File: src/rtl/ex_ctrl_pkg.sv
// Shared types and encodings for the EX-stage pipeline controller.
// Holds the FSM state enum, the operand-forwarding selects and the forwarding decode.
package ex_ctrl_pkg;

   typedef enum logic {
      RUN     = 1'b0,
      MC_WAIT = 1'b1
   } state_t;

   localparam logic [1:0] FWD_RF  = 2'b00;
   localparam logic [1:0] FWD_WB  = 2'b01;
   localparam logic [1:0] FWD_MEM = 2'b10;

   // MEM is younger than WB, so its result wins when both match.
   function automatic logic [1:0] fwd_decode(
      input logic [4:0] rs,
      input logic [4:0] mem_rd,
      input logic       mem_regwrite,
      input logic [4:0] wb_rd,
      input logic       wb_regwrite
   );
      if (mem_regwrite && (mem_rd != 5'd0) && (mem_rd == rs))
         return FWD_MEM;
      else if (wb_regwrite && (wb_rd != 5'd0) && (wb_rd == rs))
         return FWD_WB;
      else
         return FWD_RF;
   endfunction

endpackage

File: src/rtl/ex_stage_ctrl_sat_counter.sv
// Saturating up-counter used for the stall and flush event counters.
// Counts one per cycle while inc is high and sticks at all-ones.
module sat_counter #(
   parameter int CNT_W = 16
) (
   input  logic             clk,
   input  logic             rst_n,
   input  logic             inc,
   output logic [CNT_W-1:0] count
);

   always_ff @(posedge clk or negedge rst_n) begin
      if (!rst_n)
         count <= '0;
      else if (inc && (count != {CNT_W{1'b1}}))
         count <= count + CNT_W'(1);
   end

endmodule

File: src/rtl/ex_stage_ctrl.sv
// EX-stage hazard controller: operand forwarding, load-use stalls, branch flushes
// and multi-cycle operation hand-off, plus stall/flush event counters.
module ex_stage_ctrl
   import ex_ctrl_pkg::*;
#(
   parameter int CNT_W = 16
) (
   input  logic             clk,
   input  logic             rst_n,
   input  logic             id_valid,
   input  logic [4:0]       id_rs1,
   input  logic [4:0]       id_rs2,
   input  logic             id_use_rs2,
   input  logic             ex_valid,
   input  logic [4:0]       ex_rs1,
   input  logic [4:0]       ex_rs2,
   input  logic [4:0]       ex_rd,
   input  logic             ex_regwrite,
   input  logic             ex_memread,
   input  logic             ex_branch,
   input  logic             ex_zero,
   input  logic             ex_mc,
   input  logic             mc_done,
   input  logic [4:0]       mem_rd,
   input  logic             mem_regwrite,
   input  logic [4:0]       wb_rd,
   input  logic             wb_regwrite,
   output logic [1:0]       fwd_a_sel,
   output logic [1:0]       fwd_b_sel,
   output logic             pc_write,
   output logic             ifid_write,
   output logic             idex_write,
   output logic             flush_ifid,
   output logic             flush_idex,
   output logic             exmem_bubble,
   output logic             pc_sel,
   output logic             mc_start,
   output logic [CNT_W-1:0] stall_cnt,
   output logic [CNT_W-1:0] flush_cnt,
   output logic             busy
);

   state_t state;
   state_t state_next;
   logic   mc_req;
   logic   br_taken;
   logic   lu_haz;
   logic   mc_start_dec;
   logic   unused_ex_regwrite;

   assign unused_ex_regwrite = ex_regwrite;

   assign fwd_a_sel = fwd_decode(ex_rs1, mem_rd, mem_regwrite, wb_rd, wb_regwrite);
   assign fwd_b_sel = fwd_decode(ex_rs2, mem_rd, mem_regwrite, wb_rd, wb_regwrite);

   assign mc_req   = ex_valid & ex_mc;
   assign br_taken = ex_valid & ex_branch & ex_zero & ~ex_mc;
   assign lu_haz   = ex_valid & ex_memread & (ex_rd != 5'd0) & id_valid &
                     ((ex_rd == id_rs1) | (id_use_rs2 & (ex_rd == id_rs2)));

   always_ff @(posedge clk or negedge rst_n) begin
      if (!rst_n)
         state <= RUN;
      else
         state <= state_next;
   end

   always_comb begin
      state_next   = state;
      pc_write     = 1'b1;
      ifid_write   = 1'b1;
      idex_write   = 1'b1;
      flush_ifid   = 1'b0;
      flush_idex   = 1'b0;
      exmem_bubble = 1'b0;
      pc_sel       = 1'b0;
      mc_start_dec = 1'b0;
      case (state)
         RUN: begin
            if (mc_req) begin
               mc_start_dec = 1'b1;
               pc_write     = 1'b0;
               ifid_write   = 1'b0;
               idex_write   = 1'b0;
               exmem_bubble = 1'b1;
               state_next   = MC_WAIT;
            end else if (br_taken) begin
               pc_sel     = 1'b1;
               flush_ifid = 1'b1;
               flush_idex = 1'b1;
            end else if (lu_haz) begin
               pc_write   = 1'b0;
               ifid_write = 1'b0;
               flush_idex = 1'b1;
            end
         end
         MC_WAIT: begin
            if (mc_done) begin
               state_next = RUN;
            end else begin
               pc_write     = 1'b0;
               ifid_write   = 1'b0;
               idex_write   = 1'b0;
               exmem_bubble = 1'b1;
            end
         end
         default: state_next = RUN;
      endcase
   end

   // Gate the start pulse so a held mc request cannot fire it while in reset.
   assign mc_start = mc_start_dec & rst_n;
   assign busy     = (state == MC_WAIT);

   sat_counter #(.CNT_W(CNT_W)) u_stall_cnt (
      .clk   (clk),
      .rst_n (rst_n),
      .inc   (~pc_write),
      .count (stall_cnt)
   );

   sat_counter #(.CNT_W(CNT_W)) u_flush_cnt (
      .clk   (clk),
      .rst_n (rst_n),
      .inc   (pc_sel),
      .count (flush_cnt)
   );

endmodule

File: config.mk
export PLATFORM = ihp-sg13g2
export DESIGN_NAME = ex_stage_ctrl
export DESIGN_NICKNAME = d
export VERILOG_FILES = /design/src/rtl/ex_ctrl_pkg.sv /design/src/rtl/ex_stage_ctrl_sat_counter.sv /design/src/rtl/ex_stage_ctrl.sv
export SDC_FILE = /design/constraint.sdc
export NUM_CORES = 1
export LEC_CHECK = 0
export BUFFER_PORTS_ARGS = -buffer_cell sg13g2_buf_2
export CORE_MARGIN = 20
export CORE_UTILIZATION = 30
export CTS_BUF_LIST = sg13g2_buf_8
export DETAILED_ROUTE_END_ITERATION = 7
export PLACE_DENSITY = 0.64
export SETUP_SLACK_MARGIN = 0.02
export SLEW_MARGIN = 20
export SYNTH_ARGS = -nofsm -noshare
export SYNTH_HDL_FRONTEND = slang
export SYNTH_SLANG_ARGS = --single-unit
export TNS_END_PERCENT = 50
File: constraint.sdc
create_clock -name clk -period 1.4 [get_ports clk]
set_clock_uncertainty 0.15 [all_clocks]
set_input_delay 0.07 -clock clk [delete_from_list [all_inputs] [get_ports clk]]
set_output_delay 0.07 -clock clk [all_outputs]
set_load 0.05 [all_outputs]
# After elaboration in Yosys (flattened, before gate mapping)
# Index checks and enable logic that the tools add are counted.
dict set report word_totals {
  ff_bits 33
  output_inout_bits 45
}
dict set report op_classes {
  n_addsub 2
  eq_ne 8
  n_mux 22
  n_bitwise 14
  n_reduce_logical 11
}
# op count
set op_table {}
lappend op_table {{$add 16x1->16 const B} 2}
lappend op_table {{$ne 16x16->1 const B} 2}
lappend op_table {{$eq 5x5->1} 6}
lappend op_table {{$mux 1} 17}
lappend op_table {{$reduce_bool 5->1} 3}
lappend op_table {{$and 1x1->1} 10}
lappend op_table {{$logic_and 1x1->1} 8}
lappend op_table {{$pmux 1 s2} 3}
lappend op_table {{$mux 2} 2}
lappend op_table {{$not 1->1} 3}
lappend op_table {{$or 1x1->1} 1}

# Logic depth before layout (Yosys ltp)
# Gate-level depths: netlist of run 1.
dict set report logic_depth {
  depth_word 10
  depth_mapped 7
  depth_no_buf 7
}

# Modules after synthesis
# From an unflattened synthesis of run 1, not the netlist that was laid out.
dict set report unflattened {
  hier_cells 204
  area_unflattened_um2 3534.3
}
# module n_inst cells_per_inst area_per_inst_um2 seq_area_each_um2
set modules_own_cells {}
lappend modules_own_cells {sat_counter 2 68 1320.8 783.8}
lappend modules_own_cells {ex_stage_ctrl 1 68 892.6 49.0}

# Worst setup path before layout of run 1
# Ideal clock, no wire load.
dict set report synth_path {
  path_kind {register -> output}
  from {register state, in the netlist busy}
  to {output port pc_write}
  arrival_time_ns 1.883
  setup_slack_ns -0.703
  path_stages_with_launch 7
  path_buffers 2
  path_cell_list {dfrbpq_1 o21ai_1 inv_1 o21ai_1 buf_1 inv_1 buf_1}
}
dict set report synth_via {
  elab_chain_cells 2
}
# item line_no
set synth_rtl {}
lappend synth_rtl {{from (decl)} ex_stage_ctrl.sv:43} ;# state_t state;
lappend synth_rtl {{from (signal assigned)} ex_stage_ctrl.sv:65} ;# state <= state_next;
lappend synth_rtl {{$not 1->1} --}
lappend synth_rtl {{$pmux 1 s2 *} --}
lappend synth_rtl {{to (decl)} ex_stage_ctrl.sv:30} ;# output logic pc_write,
# Every way passes the cells marked *; elsewhere a longest branch is shown, timed or not.

# Worst setup path in the final report of run 1
dict set report layout_path {
  from {register u_stall_cnt.count[0]}
  to {register u_stall_cnt.count[13]}
}
dict set report layout_via {
  elab_chain_cells 2
  word_cells_on_any_way 3
  cone_classes {1 x add/sub; 1 x eq/ne; 1 x reduce/logical}
}
# item line_no
set layout_rtl {}
lappend layout_rtl {{from (decl)} ex_stage_ctrl_sat_counter.sv:9} ;# output logic [CNT_W-1:0] count
lappend layout_rtl {{from (signal assigned)} ex_stage_ctrl_sat_counter.sv:16} ;# count <= count + CNT_W'(1);
lappend layout_rtl {{branches (longest 2 deep; another with $add 16x1->16)} --}
# Several ways; the timed one is not identified.
# A chain may end at the register's enable or synchronous reset.

==> results.sh, run 1 <==
export IMPL_dpl_worst_slack_ns=-0.0209
export IMPL_num_rows=27
export IMPL_pwr_share_clk=0.256
export IMPL_reg2regPathDepth=8
export IMPL_synth_top_area_share=0.464
export IMPL_layout_setup_ws_ns=0.0336
export IMPL_dr_pass1_iters=4
export IMPL_synth_distinct_cells=29
export IMPL_finalHoldViolCount=0
export IMPL_status="complete, no violations"
export IMPL_routed_top_layer="Metal4"
export IMPL_cp_end_kind="flop"
export IMPL_cts_sinks=33
export IMPL_ys_flop_type="dfrbpq_1"
export IMPL_dieHeight_um=148
export IMPL_gp_congestion=0.593
export IMPL_path_clk_slew_ns=0.03
export IMPL_clock_fmax_mhz=732
export IMPL_cpPeakStageDelay_ns=0.18
export IMPL_arrival_ns=1.27
export IMPL_power_frac_seq=0.514
export IMPL_finalCriticalPeriod_ns=1.37
export IMPL_core_area_um2=11000
export IMPL_synth_cells=193
export IMPL_yosysMostFrequentCell="dfrbpq_1"
export IMPL_whs_path_depth=4
export IMPL_overflow=0
export IMPL_p_per_area_nw_per_um2=614
export IMPL_fin_crit_sh=0.976
export IMPL_cp_required_ns=1.30
export IMPL_synth_top_area_cell="dfrbpq_1"
export IMPL_slew_headroom=0.902
export IMPL_drc=0
export IMPL_fp_dieW_um=148
export IMPL_cp_cell_sequence="and4_1 > and4_2 > nand4_1 > o21ai_1 > buf_2 > buf_1 > nand2_1 > xnor2_1"
export IMPL_grt_setup_unrepaired="yes"
export IMPL_routedWlPerCell_um=24.8
export IMPL_synth_top_cells_by_count="dfrbpq_1, xnor2_1, xor2_1, nand3_1, nand2_1"
export IMPL_syn2layout_area_growth_pct=38.4
export IMPL_critical_path_top_delay_family="simple AND/OR/NAND/NOR gates"
export IMPL_port_buffers=91
export IMPL_p_switching_uw=766
export IMPL_drv_fanout=0
export IMPL_worst_pin_slew_ns=0.245
export IMPL_hold_start="mc_done"
export IMPL_combPwrFrac=0.230
export IMPL_critPathBufInv=2
export IMPL_final_cell_count_no_fill=331
export IMPL_crit_fanout=6
export IMPL_grt_max_degree=9
export IMPL_diodes=0
export IMPL_leakagePower_nw=411
export IMPL_initial_core_util=0.318
export IMPL_r2r_slack_ns=0.03
export IMPL_die_area_um2=21800
export IMPL_fin_nets=374
export IMPL_syn_area_um2=3490
export IMPL_n_tap_cell=0
export IMPL_synth_seq_cells=33
export IMPL_crit_type="flop to flop"
export IMPL_wl_metal4_um=33
export IMPL_synth_net_count=241
export IMPL_htree_levels=3
export IMPL_num_io_pins=93
export IMPL_root_buffer="buf_8"
export IMPL_grt_pass1_wl_um=12400
export IMPL_grt_usage=0.0524
export IMPL_cap_violations=0
export IMPL_worstSetupStartpointType="flop"
export IMPL_cts_made_buffers=9
export IMPL_cts_tree="built"
export IMPL_hpwl_um=6910
export IMPL_r2r_start="u_stall_cnt.count[0]"
export IMPL_worstSkewPairLatency_ns=0.17
export IMPL_yosys_top_cells_area="dfrbpq_1, xnor2_1, xor2_1"
export IMPL_setup_viol=0
export IMPL_report_final_slew_viol_count=0
export IMPL_antenna_found_initial=0
export IMPL_vias_per_cell=5.18
export IMPL_place_inst=311
export IMPL_clockBufferDepth=2
export IMPL_swShare=0.258
export IMPL_drt_iter0_drc=51
export IMPL_r2r_end="u_stall_cnt.count[13]"
export IMPL_hold_end="busy"
export IMPL_grt_pass1_vias=1894
export IMPL_hold_path_class="primary input to flop"
export IMPL_drt_metal2_wl_um=4230
export IMPL_route_metal3_wl_um=3950
export IMPL_ir_drop_v=0.00764
export IMPL_ant_nets=0
export IMPL_critPathSlowestCell="dfrbpq_2"
export IMPL_routed_wl_um=8220
export IMPL_drive_above_1_share=0.363
export IMPL_vias=1716
export IMPL_syn_avg_cell_area_um2=18.1
export IMPL_synth_seq_area_share=0.464
export IMPL_synth_warnings=1
export IMPL_p_int_mw=2.20
==> layout by cell type, fill, tap and decap left out, types with 2 or more instances in the layout <==
cell	instances
buf_8	9
and4_1	7
a21oi_1	3
or4_1	4
nand2b_1	3
inv_2	2
and2_1	8
xnor2_1	29
buf_2	96
and3_1	2
nor4_1	5
nand3_1	16
inv_1	11
nor2_1	3
nand4_1	7
o21ai_1	5
dfrbpq_2	5
and2_2	2
nor2b_1	2
buf_1	28
nand2_1	13
a21o_1	2
nor3_2	2
xor2_1	29
dfrbpq_1	28
==> worst max path at each step <==
| stage | start | end | slack, ns | cells past startpoint |
|---|---|---|---|---|
| 2_1_floorplan | busy | u_stall_cnt.count[14] | -0.45 | 6 |
| 3_3_place_gp | u_stall_cnt.count[0] | u_stall_cnt.count[11] | -0.007 | 7 |
| 3_5_place_dp | ex_rd[2] | u_stall_cnt.count[7] | -0.02 | 8 |
| 4_1_cts | u_stall_cnt.count[0] | u_stall_cnt.count[13] | 0.03 | 9 |
| 5_1_grt | u_stall_cnt.count[0] | u_stall_cnt.count[13] | -0.05 | 9 |
| 6_report | u_stall_cnt.count[0] | u_stall_cnt.count[13] | 0.03 | 8 |
==> power by group through the flow <==
stage                     Clock, mW  Sequential (mW)  Combinational [mW]
after global placement            0             1.53               0.679
after global routing          0.816             1.54               0.733
after detailed placement          0             1.54               0.689
final                         0.759             1.52               0.683
after floorplan                   0             1.77               0.177
after CTS                     0.777             1.52               0.694
==> area by class of cell <==
class                      count  area (µm²)
fill                         691        6150
clock inverter                 7        38.1
clock buffer                   9         212
sequential                    33        1630
multi-input combinational    150        1810
timing repair buffer         126        1100
inverter                       6        36.3
==> sequential cells by signal (all words and copies together) (netlist names) <==
| name | cells |
|---|---|
| busy | 1 |
| u_flush_cnt.count | 16 |
| u_stall_cnt.count | 16 |
==> worst register-to-register path, stage delays in order (launching register included) <==
cell and delay (ns):
dfrbpq_2 0.18, and4_1 0.16, and4_2 0.17, nand4_1 0.11, o21ai_1 0.11, buf_2 0.13
buf_1 0.08, nand2_1 0.06, xnor2_1 0.09
==> cells by family (layout without fill, tap and decap cells) <==
logic type	count (synthesis)	after routing	synth area share
simple gates	78	78	0.232
compound gates	13	13	0.0396
xor+xnor	58	58	0.242
flops	33	33	0.464
buf+inv	10	148	0.0177
mux	1	1	0.00521
==> routing by layer <==
metal,global-route usage,up-vias
Metal1,-,967
Metal2,0.123,741
Metal3,0.0900,8
Metal4,0,0
Metal5,0,-
==> through the flow <==
stage / cell area [µm²] / total power [mW] / hold WS [ns] / setup TNS [ns] / utilization
after floorplan: 3500 / 1.94 / 0.0170 / -5.67 / -
after global placement: 4530 / 2.21 / 0.128 / -0.00678 / 0.413
after detailed placement: 4530 / 2.22 / 0.131 / -0.0378 / 0.413
after CTS: 4810 / 3.00 / 0.0712 / 0 / 0.439
after global routing: 4820 / 3.09 / 0.0663 / -0.114 / 0.440
final: 4820 / 2.96 / 0.0683 / 0 / 0.440
==> what timing repair did <==
| action | CTS | global route |
|---|---|---|
| setup endpoints to repair | 2 | 17 |
| resized for setup | 0 | 1 |
| pin swaps | 3 | 3 |
| endpoints found under the hold margin | 4 | 0 |
| setup buffers | 2 | 1 |
| hold buffers | 1 | 0 |
(Power assumes the default switching activity.)
==> run 2: changes to the inputs <==
--- a/config.mk
+++ b/config.mk
@@ -10,7 +10,6 @@
 export CORE_UTILIZATION = 30
 export CTS_BUF_LIST = sg13g2_buf_8
 export DETAILED_ROUTE_END_ITERATION = 7
-export PLACE_DENSITY = 0.64
 export SETUP_SLACK_MARGIN = 0.02
 export SLEW_MARGIN = 20
 export SYNTH_ARGS = -nofsm -noshare
==> results.sh, run 2 (synthesized netlist as in run 1, its figures left out) <==
export IMPL_status="finished with violations"
export IMPL_violations="setup timing"
export IMPL_vias=1721
export IMPL_critical_path_top_delay_family="simple AND/OR/NAND/NOR gates"
export IMPL_cp_required_ns=1.30
export IMPL_core_area_um2=11000
export IMPL_cpPeakStageDelay_ns=0.20
export IMPL_layout_common_cells="buf_2, xnor2_1, xor2_1, buf_1, dfrbpq_1"
export IMPL_worstSetupStartpointType="flop"
export IMPL_layout_setup_ws_ns=-0.0218
export IMPL_worstSkewPairLatency_ns=0.17
export IMPL_port_buffers=91
export IMPL_fin_nets=376
export IMPL_drv_fanout=0
export IMPL_gp_congestion=0.588
export IMPL_finalCriticalPeriod_ns=1.42
export IMPL_cts_made_buffers=9
export IMPL_drt_iter0_drc=80
export IMPL_cap_violations=0
export IMPL_ant_nets=0
export IMPL_totalPowerFinal_mw=2.96
export IMPL_report_final_slew_viol_count=0
export IMPL_diodes=0
export IMPL_clock_fmax_mhz=703
export IMPL_overflow=0
export IMPL_grt_usage=0.0519
export IMPL_setup_viol=4
export IMPL_dieHeight_um=148
export IMPL_vias_per_cell=5.17
export IMPL_grt_setup_unrepaired="yes"
export IMPL_p_per_area_nw_per_um2=608
export IMPL_clockBufferDepth=2
export IMPL_mostFrequentLayoutCell="buf_2"
export IMPL_fin_crit_sh=1.02
export IMPL_fp_dieW_um=148
export IMPL_critPathSlowestCell="and4_2"
export IMPL_hold_path_class="primary input to flop"
export IMPL_routedWlPerCell_um=25.1
export IMPL_cp_cell_sequence="and4_1 > and4_2 > nand4_1 > o21ai_1 > buf_2 > buf_2 > nand2_2 > xnor2_1"
export IMPL_path_clk_slew_ns=0.03
export IMPL_grt_metal2_usage=0.123
export IMPL_grt_pass1_vias=1880
export IMPL_cp_common_cell="buf_2"
export IMPL_cp_end_kind="flop"
export IMPL_fill_cells=692
export IMPL_arrival_ns=1.32
export IMPL_busiest_layer="Metal2"
export IMPL_routed_wl_um=8370
export IMPL_final_cell_count_no_fill=333
export IMPL_multi_input_area_um2=1820
export IMPL_ir_drop_v=0.00882
export IMPL_dpl_cell_area_um2=4540
export IMPL_drc=0
export IMPL_root_buffer="buf_8"
export IMPL_tns_ns=-0.0688
export IMPL_critPathBufInv=2
export IMPL_hold_ws_ns=0.127
export IMPL_htree_levels=3
export IMPL_final_cell_area_um2=4870
export IMPL_cts_sinks=33
export IMPL_crit_type="flop to flop"
export IMPL_grt_pass1_wl_um=12500
export IMPL_syn2layout_area_growth_pct=39.7
export IMPL_place_inst=313
export IMPL_die_area_um2=21800
export IMPL_num_rows=27
export IMPL_crit_fanout=4
export IMPL_initial_core_util=0.318
export IMPL_dr_pass1_iters=4
export IMPL_leakagePower_nw=407
export IMPL_drive_above_1_share=0.375
export IMPL_hpwl_um=7060
export IMPL_finalHoldViolCount=0
export IMPL_antenna_found_initial=0
export IMPL_cts_tree="built"
export IMPL_n_tap_cell=0
export IMPL_num_io_pins=93
export IMPL_grt_use_metal4=0
export IMPL_grt_util_metal3=0.0887
export IMPL_seq_area_um2=1630
export IMPL_slew_headroom=0.908
export IMPL_worst_pin_slew_ns=0.231
export IMPL_grt_max_degree=9
-- run 2: path summary, 6_finish.rpt --
| path | from | to | slack, ns | cells past startpoint |
|---|---|---|---|---|
| setup reg to reg | u_stall_cnt.count[1] | u_stall_cnt.count[9] | -0.02 | 8 |
| min in group asynchronous | rst_n | u_stall_cnt.count[15] | 0.34 | 2 |
| hold reg to reg | u_flush_cnt.count[5] | u_flush_cnt.count[5] | 0.14 | 1 |
| hold / removal | mc_done | busy | 0.13 | 4 |
| max in group asynchronous | rst_n | u_stall_cnt.count[0] | 0.46 | 3 |
| setup / recovery | u_stall_cnt.count[1] | u_stall_cnt.count[9] | -0.02 | 8 |
-- run 2: worst min-delay path, cell delays in order --
cell and delay (ns):
buf_2 0.05, nand2b_1 0.06, o21ai_1 0.12, buf_1 0.11
-- run 2: where the power goes --
part | internal, mW | switching [mW]
Sequential | 1.47 | 0.0508
Clock | 0.486 | 0.264
Combinational | 0.246 | 0.441
-- run 2: layout make-up --
class / instances / area share
flip-flops and latches: 33 / 0.334
inverters: 6 / 0.00745
clock buffers: 9 / 0.0436
repair buffers: 128 / 0.233
clock inverters: 7 / 0.00783
multi-input cells: 150 / 0.373
-- run 2: stage by stage --
| stage | worst slack, ns | utilization |
|---|---|---|
| finish | -0.0218 | 0.444 |
| global route | -0.0978 | 0.444 |
| CTS | 0.0194 | 0.441 |
| detailed placement | -0.0439 | 0.414 |
| global placement | -0.0163 | 0.414 |
| floorplan | -0.453 | - |
-- run 2: per-layer routing --
| layer | wire length (µm) | vias up |
|---|---|---|
| Metal4 | 60 | 0 |
| Metal1 | - | 969 |
| Metal2 | 4390 | 734 |
| Metal3 | 3920 | 18 |
| Metal5 | 0 | - |
-- run 2: what timing repair did --
| action | CTS | global route |
|---|---|---|
| setup buffers | 1 | 2 |
| setup endpoints to repair | 6 | 14 |
| resized for setup | 7 | 3 |
| pin swaps | 3 | 3 |
| hold buffers | 1 | 0 |
| cloned | 0 | 0 |
| endpoints found under the hold margin | 1 | 0 |
==> run 3: changes to the inputs <==
--- a/config.mk
+++ b/config.mk
@@ -8,7 +8,6 @@
 export BUFFER_PORTS_ARGS = -buffer_cell sg13g2_buf_2
 export CORE_MARGIN = 20
 export CORE_UTILIZATION = 30
-export CTS_BUF_LIST = sg13g2_buf_8
 export DETAILED_ROUTE_END_ITERATION = 7
 export SETUP_SLACK_MARGIN = 0.02
 export SLEW_MARGIN = 20
==> results.sh, run 3 (synthesized netlist as in run 1, its figures left out) <==
export IMPL_status="complete, no violations"
export IMPL_routed_wl_um=8390
export IMPL_route_metal3_wl_um=3980
export IMPL_slew_headroom=0.909
export IMPL_dpl_worst_slack_ns=-0.0439
export IMPL_core_area_um2=11000
export IMPL_pwr_share_clk=0.177
export IMPL_routed_top_layer="Metal4"
export IMPL_place_inst=313
export IMPL_reg2regPathDepth=8
export IMPL_htree_levels=3
export IMPL_startpoint="u_stall_cnt.count[1]"
export IMPL_p_per_area_nw_per_um2=560
export IMPL_drt_metal2_wl_um=4330
export IMPL_n_tap_cell=0
export IMPL_drv_fanout=0
export IMPL_drt_iter0_drc=31
export IMPL_fp_dieW_um=148
export IMPL_antenna_found_initial=0
export IMPL_tns_ns=0
export IMPL_fin_crit_sh=0.988
export IMPL_r2r_end="u_stall_cnt.count[9]"
export IMPL_finalHoldViolCount=0
export IMPL_cpPeakStageDelay_ns=0.20
export IMPL_worstSkewPairLatency_ns=0.22
export IMPL_fin_nets=376
export IMPL_arrival_ns=1.33
export IMPL_cap_violations=0
export IMPL_clockBufferDepth=2
export IMPL_port_buffers=91
export IMPL_grt_setup_unrepaired="yes"
export IMPL_grt_max_degree=9
export IMPL_grt_usage=0.0518
export IMPL_crit_type="flop to flop"
export IMPL_diodes=0
export IMPL_num_io_pins=93
export IMPL_wl_metal4_um=91
export IMPL_hpwl_um=7060
export IMPL_critPathSlowestCell="and4_2"
export IMPL_initial_core_util=0.318
export IMPL_p_int_mw=1.97
export IMPL_num_rows=27
export IMPL_combPwrFrac=0.258
export IMPL_leakagePower_nw=408
export IMPL_worstSetupStartpointType="flop"
export IMPL_crit_fanout=4
export IMPL_power_frac_seq=0.565
export IMPL_ir_drop_v=0.00566
export IMPL_totalPowerFinal_mw=2.69
export IMPL_dieHeight_um=148
export IMPL_vias=1738
export IMPL_r2r_start="u_stall_cnt.count[1]"
export IMPL_layout_setup_ws_ns=0.0165
export IMPL_hold_path_class="primary input to flop"
export IMPL_finalCriticalPeriod_ns=1.38
export IMPL_grt_pass1_wl_um=12500
export IMPL_path_clk_slew_ns=0.04
export IMPL_routedWlPerCell_um=25.2
export IMPL_cts_made_buffers=9
export IMPL_final_cell_count_no_fill=333
export IMPL_drive_above_1_share=0.384
export IMPL_overflow=0
export IMPL_cp_cell_sequence="and4_1 > and4_2 > nand4_1 > o21ai_1 > buf_2 > buf_2 > nand2_2 > xnor2_1"
export IMPL_die_area_um2=21800
export IMPL_report_final_slew_viol_count=0
export IMPL_crit_end="u_stall_cnt.count[9]"
export IMPL_dr_pass1_iters=4
export IMPL_cp_end_kind="flop"
export IMPL_mostFrequentLayoutCell="buf_2"
export IMPL_cp_common_cell="buf_2"
export IMPL_postLayoutCoreUtil=0.438
export IMPL_drc=0
export IMPL_cts_sinks=33
export IMPL_vias_per_cell=5.22
export IMPL_worst_pin_slew_ns=0.228
export IMPL_dpl_cell_area_um2=4540
export IMPL_ant_nets=0
export IMPL_cp_required_ns=1.35
export IMPL_final_cell_area_um2=4800
export IMPL_p_switching_uw=721
export IMPL_r2r_slack_ns=0.02
export IMPL_root_buffer="buf_4"
export IMPL_cts_tree="built"
export IMPL_setup_viol=0
export IMPL_hold_ws_ns=0.0670
export IMPL_layout_common_cells="buf_2, xnor2_1, xor2_1"
export IMPL_swShare=0.268
export IMPL_syn2layout_area_growth_pct=37.7
export IMPL_gp_congestion=0.588
export IMPL_grt_pass1_vias=1872
export IMPL_clock_fmax_mhz=723
==> run 3: cell count changes in the layout (fill, tap and decap cells not counted) <==
cell | before | now
buf_4 | 1 | 11
a21oi_2 | 1 | 2
a21oi_1 | 3 | 2
dfrbpq_1 | 27 | 26
buf_8 | 10 | 1
buf_1 | 29 | 28
dfrbpq_2 | 6 | 7
==> run 3: cell type report <==
| cell class | instances | area, µm² |
|---|---|---|
| repair buffers | 128 | 1140 |
| clock inverters | 7 | 38.1 |
| flip-flops and latches | 33 | 1630 |
| fillers | 696 | 6170 |
| clock buffers | 9 | 131 |
| multi-input cells | 150 | 1820 |
| inverters | 6 | 36.3 |
==> run 3: timing repair <==
| action | 4_1_cts | 5_1_grt |
|---|---|---|
| setup buffers | 1 | 2 |
| pin swaps | 3 | 8 |
| gates resized for setup | 7 | 7 |
| endpoints found under the hold margin | 1 | 0 |
| setup endpoints to repair | 6 | 16 |
| hold buffers | 1 | 0 |
==> run 3: worst min-delay path by stage <==
| stage | slack, ns | startpoint | cells after the start | to |
|---|---|---|---|---|
| final | 0.07 | mc_done | 4 | busy |
| after global routing | 0.07 | mc_done | 4 | busy |
| after CTS | 0.06 | mc_done | 4 | busy |
| after detailed placement | 0.13 | u_flush_cnt.count[5] | 1 | u_flush_cnt.count[5] |
| after global placement | 0.13 | u_flush_cnt.count[5] | 1 | u_flush_cnt.count[5] |
| after floorplan | 0.02 | rst_n | 0 | u_flush_cnt.count[0] |
==> run 3: power groups by stage <==
stage	combinational, mW	clock (mW)	sequential (mW)
floorplan	0.177	0	1.77
global placement	0.688	0	1.53
detailed placement	0.697	0	1.53
CTS	0.701	0.489	1.52
global route	0.743	0.526	1.53
finish	0.695	0.475	1.52
==> run 3: worst max-delay path: cells and delay by family, from the launching register on <==
family / cells / cell delay, ns
xor gates and xnor gates: 1 / 0.09
AOI/OAI and AO/OA: 1 / 0.12
DFF: 1 / 0.19
buffers and inverters: 2 / 0.21
and+or+nand+nor: 4 / 0.51
==> run 3: routing by layer <==
metal,GRT usage,vias up
Metal5,0,-
Metal4,0,0
Metal3,0.0887,27
Metal2,0.122,743
Metal1,-,968
